[src/rtl/instr_fetch_if.sv]
// Handshake bundle of the fetch unit: PC input, instruction-memory request/response,
// decode-side output and flush. The fetch unit uses the slave view; its environment uses the master view.
interface instr_fetch_if;
   logic [31:0] pc_in;
   logic        pc_valid;
   logic        pc_ready;
   logic        imem_req_valid;
   logic        imem_req_ready;
   logic [31:0] imem_addr;
   logic        imem_rsp_valid;
   logic [31:0] imem_rsp_data;
   logic        inst_valid;
   logic        inst_ready;
   logic [31:0] inst_out;
   logic [31:0] inst_pc;
   logic        inst_misalign;
   logic        flush;

   modport slave (
      input  pc_in, pc_valid, imem_req_ready, imem_rsp_valid, imem_rsp_data, inst_ready, flush,
      output pc_ready, imem_req_valid, imem_addr, inst_valid, inst_out, inst_pc, inst_misalign
   );

   modport master (
      output pc_in, pc_valid, imem_req_ready, imem_rsp_valid, imem_rsp_data, inst_ready, flush,
      input  pc_ready, imem_req_valid, imem_addr, inst_valid, inst_out, inst_pc, inst_misalign
   );
endinterface

[src/rtl/instr_fetch.sv]
// Instruction fetch unit: at most one instruction-memory read in flight, results queued in order
// toward decode. Misaligned PCs skip memory and enqueue a NOP tagged as misaligned.
module instr_fetch #(
   parameter int unsigned FIFO_DEPTH = 2,
   parameter logic [31:0] NOP_INSN   = 32'h00000013
) (
   input  logic         i_clk,
   input  logic         i_reset,
   instr_fetch_if.slave bus
);
   localparam int unsigned    PTR_W     = $clog2(FIFO_DEPTH);
   localparam logic [PTR_W:0] DEPTH_CNT = (PTR_W + 1)'(FIFO_DEPTH);

   typedef enum logic [1:0] {IDLE, REQ, WAIT, DROP} state_t;

   state_t           r_state;
   state_t           w_state_next;
   logic [31:0]      r_pc;
   logic             r_ready_en;
   logic [PTR_W-1:0] r_wr_ptr;
   logic [PTR_W-1:0] r_rd_ptr;
   logic [PTR_W:0]   r_count;
   logic [31:0]      r_fifo_insn [FIFO_DEPTH];
   logic [31:0]      r_fifo_pc   [FIFO_DEPTH];
   logic             r_fifo_mis  [FIFO_DEPTH];

   logic        w_pc_hs;
   logic        w_misaligned;
   logic        w_push_fetch;
   logic        w_push;
   logic        w_pop;
   logic        w_empty;
   logic [31:0] w_push_insn;
   logic [31:0] w_push_pc;

   // Only entered from IDLE, where nothing is in flight, so occupancy alone reserves the slot.
   assign bus.pc_ready = r_ready_en && (r_state == IDLE) && !bus.flush && (r_count < DEPTH_CNT);

   assign w_pc_hs      = bus.pc_valid & bus.pc_ready;
   assign w_misaligned = |bus.pc_in[1:0];
   assign w_push_fetch = (r_state == WAIT) & bus.imem_rsp_valid & ~bus.flush;
   assign w_push       = w_push_fetch | (w_pc_hs & w_misaligned);
   assign w_push_insn  = w_push_fetch ? bus.imem_rsp_data : NOP_INSN;
   assign w_push_pc    = w_push_fetch ? r_pc : bus.pc_in;
   assign w_empty      = (r_count == '0);
   assign w_pop        = ~w_empty & bus.inst_ready & ~bus.flush;

   assign bus.imem_req_valid = (r_state == REQ);
   assign bus.imem_addr      = r_pc;
   assign bus.inst_valid     = ~w_empty;
   assign bus.inst_out       = w_empty ? 32'h0 : r_fifo_insn[r_rd_ptr];
   assign bus.inst_pc        = w_empty ? 32'h0 : r_fifo_pc[r_rd_ptr];
   assign bus.inst_misalign  = w_empty ? 1'b0  : r_fifo_mis[r_rd_ptr];

   always_comb begin
      w_state_next = r_state;
      unique case (r_state)
         IDLE: begin
            if (w_pc_hs && !w_misaligned) w_state_next = REQ;
         end
         REQ: begin
            if (bus.flush)               w_state_next = bus.imem_req_ready ? DROP : IDLE;
            else if (bus.imem_req_ready) w_state_next = WAIT;
         end
         WAIT: begin
            if (bus.imem_rsp_valid) w_state_next = IDLE;
            else if (bus.flush)     w_state_next = DROP;
         end
         DROP: begin
            // The owed response retires the drop even under a new flush; nothing else is outstanding.
            if (bus.imem_rsp_valid) w_state_next = IDLE;
         end
         default: w_state_next = IDLE;
      endcase
   end

   always_ff @(posedge i_clk or negedge i_reset) begin
      if (!i_reset) begin
         r_state    <= IDLE;
         r_pc       <= '0;
         r_ready_en <= 1'b0;
         r_wr_ptr   <= '0;
         r_rd_ptr   <= '0;
         r_count    <= '0;
      end else begin
         r_state    <= w_state_next;
         r_ready_en <= 1'b1;
         if (w_pc_hs && !w_misaligned) r_pc <= bus.pc_in;
         if (bus.flush) begin
            r_wr_ptr <= '0;
            r_rd_ptr <= '0;
            r_count  <= '0;
         end else begin
            if (w_push) r_wr_ptr <= r_wr_ptr + 1'b1;
            if (w_pop)  r_rd_ptr <= r_rd_ptr + 1'b1;
            unique case ({w_push, w_pop})
               2'b10:   r_count <= r_count + 1'b1;
               2'b01:   r_count <= r_count - 1'b1;
               default: r_count <= r_count;
            endcase
         end
      end
   end

   // Storage needs no reset: the outputs are masked while the buffer is empty.
   always_ff @(posedge i_clk) begin
      if (w_push) begin
         r_fifo_insn[r_wr_ptr] <= w_push_insn;
         r_fifo_pc[r_wr_ptr]   <= w_push_pc;
         r_fifo_mis[r_wr_ptr]  <= ~w_push_fetch;
      end
   end
endmodule

[src/flat_wrapper.sv]
// flat-port wrapper written by rule: the top's interface ports become plain ports
module instr_fetch_flat 
#(
   parameter int unsigned FIFO_DEPTH = 2,
   parameter logic [31:0] NOP_INSN   = 32'h00000013
)
  (i_clk, i_reset, bus_pc_in, bus_pc_valid, bus_imem_req_ready, bus_imem_rsp_valid, bus_imem_rsp_data, bus_inst_ready, bus_flush, bus_pc_ready, bus_imem_req_valid, bus_imem_addr, bus_inst_valid, bus_inst_out, bus_inst_pc, bus_inst_misalign);
  instr_fetch_if bus_i ();
  input  logic i_clk;
  input  logic i_reset;
  input wire logic [$bits(bus_i.pc_in)-1:0] bus_pc_in;
  input wire logic [$bits(bus_i.pc_valid)-1:0] bus_pc_valid;
  input wire logic [$bits(bus_i.imem_req_ready)-1:0] bus_imem_req_ready;
  input wire logic [$bits(bus_i.imem_rsp_valid)-1:0] bus_imem_rsp_valid;
  input wire logic [$bits(bus_i.imem_rsp_data)-1:0] bus_imem_rsp_data;
  input wire logic [$bits(bus_i.inst_ready)-1:0] bus_inst_ready;
  input wire logic [$bits(bus_i.flush)-1:0] bus_flush;
  output wire logic [$bits(bus_i.pc_ready)-1:0] bus_pc_ready;
  output wire logic [$bits(bus_i.imem_req_valid)-1:0] bus_imem_req_valid;
  output wire logic [$bits(bus_i.imem_addr)-1:0] bus_imem_addr;
  output wire logic [$bits(bus_i.inst_valid)-1:0] bus_inst_valid;
  output wire logic [$bits(bus_i.inst_out)-1:0] bus_inst_out;
  output wire logic [$bits(bus_i.inst_pc)-1:0] bus_inst_pc;
  output wire logic [$bits(bus_i.inst_misalign)-1:0] bus_inst_misalign;
  assign bus_i.pc_in = bus_pc_in;
  assign bus_i.pc_valid = bus_pc_valid;
  assign bus_i.imem_req_ready = bus_imem_req_ready;
  assign bus_i.imem_rsp_valid = bus_imem_rsp_valid;
  assign bus_i.imem_rsp_data = bus_imem_rsp_data;
  assign bus_i.inst_ready = bus_inst_ready;
  assign bus_i.flush = bus_flush;
  assign bus_pc_ready = bus_i.pc_ready;
  assign bus_imem_req_valid = bus_i.imem_req_valid;
  assign bus_imem_addr = bus_i.imem_addr;
  assign bus_inst_valid = bus_i.inst_valid;
  assign bus_inst_out = bus_i.inst_out;
  assign bus_inst_pc = bus_i.inst_pc;
  assign bus_inst_misalign = bus_i.inst_misalign;
  instr_fetch #(.FIFO_DEPTH(FIFO_DEPTH), .NOP_INSN(NOP_INSN)) u_core (.i_clk(i_clk), .i_reset(i_reset), .bus(bus_i));
endmodule
[config.mk]
export PLATFORM = asap7
export DESIGN_NAME = instr_fetch_flat
export DESIGN_NICKNAME = d
export VERILOG_FILES = /design/src/rtl/instr_fetch_if.sv /design/src/rtl/instr_fetch.sv /design/src/flat_wrapper.sv
export SDC_FILE = /design/constraint.sdc
export NUM_CORES = 1
export LEC_CHECK = 0
export BUFFER_PORTS_ARGS = -buffer_cell BUFx2_ASAP7_75t_R
export CAP_MARGIN = 20
export CORE_MARGIN = 2.5
export CORE_UTILIZATION = 50
export CORNER = TC
export DETAILED_ROUTE_END_ITERATION = 10
export GPL_TIMING_DRIVEN = 1
export PLACE_DENSITY = 0.83
export SETUP_SLACK_MARGIN = 15.0
export SKIP_CTS_REPAIR_TIMING = 1
export SLEW_MARGIN = 20
export SYNTH_ARGS = -nofsm -noshare
export SYNTH_HDL_FRONTEND = slang
export SYNTH_SLANG_ARGS = --single-unit
[constraint.sdc]
# times in ps, capacitances in fF
create_clock -name i_clk -period 500 [get_ports i_clk]
set_input_delay 0 -clock i_clk [delete_from_list [all_inputs] [get_ports i_clk]]
set_output_delay 0 -clock i_clk [all_outputs]
set_load 5 [all_outputs]
# Yosys cells after proc, flatten, opt, wreduce, memory -nomap -nowiden
# Memory sizes are Yosys's and may differ from the RTL's.
# Index checks and enable logic that the tools add are counted.
[word_totals] elab_cells=67 reg_bits=39 memories=3 mem_bits_rw=130 input_bits=71
[op_classes] n_addsub=4 n_reduce_logical=13 bitwise_logic=10 n_mux=21 eq_ne=9 magnitude_cmp=1
[mem_list] memory="u_core.r_fifo_insn" depth=2 word_bits=32 read_ports=1 rd_clocked_by_memory_dff=0 wr=1 line_no="instr_fetch.sv:23" text="logic [31:0] r_fifo_insn [FIFO_DEPTH];"
[mem_list] memory="u_core.r_fifo_pc" depth=2 word_bits=32 read_ports=1 rd_clocked_by_memory_dff=0 wr=1 line_no="instr_fetch.sv:24" text="logic [31:0] r_fifo_pc [FIFO_DEPTH];"
[mem_list] memory="u_core.r_fifo_mis" depth=2 word_bits=1 read_ports=1 rd_clocked_by_memory_dff=0 wr=1 line_no="instr_fetch.sv:25" text="logic r_fifo_mis [FIFO_DEPTH];"
[op_table] cell="$mux 32" count=4
[op_table] cell="$mux 2" count=8
[op_table] cell="$pmux 2 s4" count=1
[op_table] cell="$mux 1" count=7
[op_table] cell="$and 1x1->1" count=6
[op_table] cell="$eq 2x2->1 const B" count=3
[op_table] cell="$ne 3x3->1 const B" count=2
[op_table] cell="$eq 2x1->1 const B" count=2
[op_table] cell="$logic_and 1x1->1" count=4
[op_table] cell="$logic_not 2->1" count=2
[op_table] cell="$ne 2x2->1 const B" count=2
[op_table] cell="$pmux 2 s2" count=1
[op_table] cell="$reduce_and 4->1" count=1
[op_table] cell="$reduce_bool 2->1" count=2
[op_table] cell="$not 1->1" count=3
[op_table] cell="$reduce_bool 3->1" count=1
[op_table] cell="$add 1x1->1 const B" count=2
[op_table] cell="$add 2x1->2 const B" count=1
[op_table] cell="$logic_not 1->1" count=2
[op_table] cell="$lt 2x2->1 const B" count=1
[op_table] cell="$reduce_or 2->1" count=1
[op_table] cell="$sub 2x1->2 const B" count=1
[op_table] cell="$or 1x1->1" count=1

# Logic depth before layout (Yosys ltp)
[depth] ltp_word=10 ltp_mapped=8

# Worst setup path after synthesis
# OpenSTA, ideal clock, no wires.
[synth_timing] path_kind="flip-flop to flip-flop" from="reg u_core.r_count[1]" to="mem u_core.r_fifo_pc[1][6]" setup_ps=17.9 stages_incl_launch_ff=8 t_arrival_ps=259.2 setup_slack_ps=222.9 cell_sequence="DFFASRHQNx1 NAND2x1 OR5x1 OAI21x1 BUFx3 BUFx3 AO21x1 OA21x2"
[synth_between] elab_chain_len=7
[synth_lines] element="start: declaration" line_no="instr_fetch.sv:22" text="logic [PTR_W:0] r_count;"
[synth_lines] element="start signal: assignment" line_no="instr_fetch.sv:97" text="2'b10: r_count <= r_count + 1'b1;"
[synth_lines] element="start signal: assignment" line_no="instr_fetch.sv:98" text="2'b01: r_count <= r_count - 1'b1;"
[synth_lines] element="start signal: assignment" line_no="instr_fetch.sv:99" text="default: r_count <= r_count;"
[synth_lines] element="$lt 2x2->1" line_no="instr_fetch.sv:37" text="assign bus.pc_ready = r_ready_en && (r_state == IDLE) && !bus.flush && (r_count < DEPTH_CNT);"
[synth_lines] element="$logic_and 1x1->1" line_no="instr_fetch.sv:37"
[synth_lines] element="$and 1x1->1" line_no="instr_fetch.sv:39" text="assign w_pc_hs = bus.pc_valid & bus.pc_ready;"
[synth_lines] element="$and 1x1->1" line_no="instr_fetch.sv:42" text="assign w_push = w_push_fetch | (w_pc_hs & w_misaligned);"
[synth_lines] element="$or 1x1->1" line_no="instr_fetch.sv:42"
[synth_lines] element="$mux 1" line_no="instr_fetch.sv:107" text="if (w_push) begin"
[synth_lines] element="$mux 1 (implied by the code)" line_no="instr_fetch.sv:109" text="r_fifo_pc[r_wr_ptr] <= w_push_pc;"
[synth_lines] element="end: declaration" line_no="instr_fetch.sv:24"
# Every way passes these cells.

# Final worst setup path
[layout_timing] from="reg u_core.r_count[1]" to="mem u_core.r_fifo_insn[0][21]"
[layout_between] elab_chain_len=7
[layout_lines] element="$lt 2x2->1" line_no="instr_fetch.sv:37"
[layout_lines] element="$logic_and 1x1->1" line_no="instr_fetch.sv:37"
[layout_lines] element="$and 1x1->1" line_no="instr_fetch.sv:39"
[layout_lines] element="$and 1x1->1" line_no="instr_fetch.sv:42"
[layout_lines] element="$or 1x1->1" line_no="instr_fetch.sv:42"
[layout_lines] element="$mux 1" line_no="instr_fetch.sv:107"
[layout_lines] element="$mux 1 (implied by the code)" line_no="instr_fetch.sv:108" text="r_fifo_insn[r_wr_ptr] <= w_push_insn;"
[layout_lines] element="end: declaration" line_no="instr_fetch.sv:23"
# Every way passes these cells.

==> out/metrics.csv <==
stage,metric,value,unit
floorplanning,io_pins,171,
clock_tree,clockBufferDepth,2,
global_route,grt_usage,7.49,%
sta,fmax,2.60,GHz
floorplanning,die_h,20.1,um
logic_synthesis,syn_inst,866,
sta,max_slew.worst_pin.slew,226,ps
logic_synthesis,netlist_area,114,um^2
global_route,grt-ovfl-total,0,
sta,rsz0062_at_grt,false,
final_layout,area_growth,33.4,%
logic_synthesis,avgSynthCellArea,0.132,um^2
floorplanning,placeableCoreArea,224,um^2
floorplanning,die_area,405,um^2
sta,min_period,384,ps
global_route,first_global_vias,7385,
critical_path,crit_path_start_kind,flop,
critical_path,required,579,ps
clock_tree,numCtsBuffers,17,
clock_tree,clock_sinks,169,
logic_synthesis,ys_warn_count,1,
floorplanning,std_cell_rows,55,
sta,tns,0,ps
logic_synthesis,yosysTopAreaCellShare,33.1,%
clock_tree,clk_pin_slew,18,ps
placement,place_hpwl,1840,um
status,run_status,"complete, but fails checks",
placement,pre_cts_slack,143,ps
job,drv_cap,0,
final_layout,mostFrequentLayoutCells,"403 x BUFx2, 134 x INVx1, 130 x DFFHQNx1",
sta,maxSlewHeadroom,29.3,%
sta,slew_viol_final,0,
critical_path,cp_max_fo,47,
detailed_routing,wl_per_cell,2.14,um
hold_path,hold_path_class,input pin to flop,
logic_synthesis,synthTopCellsByArea,"DFFHQNx1 33%, DFFASRHQNx1 13%, NAND2x1 8.9%",
detailed_routing,drtAntennaViolNets,0,
clock_tree,cts_tree,built,
logic_synthesis,ys_seq_elements,169,
final_layout,final_common_cell,BUFx2,
power_and_ir_drop,cellLeakagePower,131,nW
detailed_routing,drcViolationCount,0,
clock_tree,insertion_delay,86,ps
power_and_ir_drop,ir_drop,0.00422,V
logic_synthesis,synth_seq_area_share,46.0,%
power_and_ir_drop,p_per_area,13700,mW/mm^2
global_route,grt_pass1_wl,3930,um
final_layout,n_antenna_cell,0,
detailed_routing,vias_per_cell,6.87,
sta,hold_ws,-58.4,ps
sta,min_period_over_period,76.8,%
detailed_routing,drt_iter0_drc,298,
placement,port_buffers,170,
sta,worst_slack,116,ps
sta,final-hold-violation-count,123,
floorplanning,die_w,20.1,um
detailed_routing,route.vias.total,9549,
logic_synthesis,yosysTopAreaCell,DFFHQNx1,
critical_path,worstSetupPathType,flop to flop,
sta,setup_viol,0,
detailed_routing,dr.pass1.iters,4,
floorplanning,start_util,51.2,%
logic_synthesis,synth_cell_types,29,
final_layout,drive_gt1_share,43.7,%
critical_path,cp_data_arrival_time,463,ps
final_layout,fin_nets,1337,
final_layout,post-route-util,68.3,%
clock_tree,htree_levels,4,
sta,finClkSkew,6.76,ps
status,violations,negative hold slack,
detailed_routing,wl,2970,um
placement,globalplace.congestion,0.525,
global_route,grt_max_degree,73,
clock_tree,clock-root-buffer,BUFx4,
critical_path,endpoint_kind,flop,
-- where the power goes --
| part | total [mW] | internal, mW | leakage [nW] | switching, mW |
|---|---|---|---|---|
| combinational | 0.835 | 0.377 | 84.3 | 0.458 |
| sequential | 0.819 | 0.699 | 35.9 | 0.120 |
| clock | 0.440 | 0.257 | 10.5 | 0.183 |
-- final timing paths --
path | startpoint | to | slack (ps) | cells past startpoint
min | bus_imem_rsp_data[11] | u_core.r_fifo_insn[1][11] | -58 | 2
min reg2reg | u_core.r_fifo_pc[1][24] | u_core.r_fifo_pc[1][24] | 53 | 1
min in group asynchronous | i_reset | u_core.bus.imem_addr[18] | -56 | 1
max reg2reg | u_core.r_count[1] | u_core.r_fifo_insn[0][21] | 116 | 8
max in group asynchronous | i_reset | u_core.r_count[0] | 508 | 1
max | u_core.r_count[1] | u_core.r_fifo_insn[0][21] | 116 | 8
-- kinds of logic after synthesis --
family | after synthesis | synth area share, %
AOI/OAI and AO/OA | 263 | 25.5
xor gates and xnor gates | 4 | 0.561
buffers and inverters | 213 | 10.5
DFF | 169 | 46.0
other | 1 | 0.0382
and+or+nand+nor | 216 | 17.3
-- worst max-delay path, cell delays in order (launching register included) --
cell and delay [ps]:
DFFASRHQNx1 80, NAND2x1 15, OR5x1 54, OAI21x1 18, BUFx3 38, NAND2x1 18, BUFx3 60, AO32x1 56
BUFx2 21
-- synthesized netlist by cell type --
cell type,count
NOR2x1,33
XNOR2x2,3
AOI21x1,49
AND2x2,15
XOR2x2,1
INVx2,1
TIEHIx1,1
AND5x2,1
AO22x1,1
AO21x1,50
BUFx3,16
AOI211x1,1
OR5x1,1
OA211x2,65
BUFx4f,4
AOI22x1,7
DFFASRHQNx1,39
AO32x1,58
BUFx6f,1
DFFHQNx1,130
AND3x1,1
OA21x2,21
INVx1,135
OR3x1,1
NAND2x1,116
BUFx2,56
OAI21x1,11
AND4x1,47
OR4x1,1
-- metrics by stage --
| step | hold WS (ps) | power, mW | area [um^2] | cells |
|---|---|---|---|---|
| 6_report | -58.4 | 2.09 | 153 | 1389 |
| 5_1_grt | -64.0 | 2.16 | 153 | 1389 |
| 4_1_cts | -69.2 | 2.00 | 136 | 1156 |
| 3_5_place_dp | 23.8 | 1.57 | 127 | 1124 |
| 3_3_place_gp | 22.8 | 1.56 | 127 | 1124 |
| 2_1_floorplan | -21.2 | 1.42 | 116 | 905 |
-- state kept, by name, summed over array words and instances, names as in the netlist --
name,cells
u_core.r_fifo_insn,64
u_core.r_state,2
u_core.r_fifo_mis,2
u_core.r_fifo_pc,64
u_core.r_count,2
u_core.r_rd_ptr,1
u_core.r_ready_en,1
u_core.r_wr_ptr,1
u_core.bus.imem_addr,32
-- routing by layer --
metal | part of all wire [%] | GRT usage [%] | vias up | routed length [um]
M6 | 0 | 0 | 0 | 0
M1 | - | - | 3712 | -
M2 | 32 | 15.3 | 5065 | 954
M7 | 0 | 0 | - | 0
M4 | 12 | 3.63 | 109 | 365
M3 | 51 | 14.7 | 663 | 1520
M5 | 4.4 | 3.07 | 0 | 131
-- layout make-up --
cell class                      instances  area (um^2)
Fill cell                            1008         71.0
Sequential cell                       169         52.7
Multi-Input combinational cell        483         49.7
Timing Repair Buffer                  419         30.8
Inverter                              136         5.98
Clock buffer                           22         5.55
Tap cell                              110         3.21
Clock inverter                         10         3.02
Tie cell                               40         1.75
No activity file was read; power rests on OpenSTA's default activity.
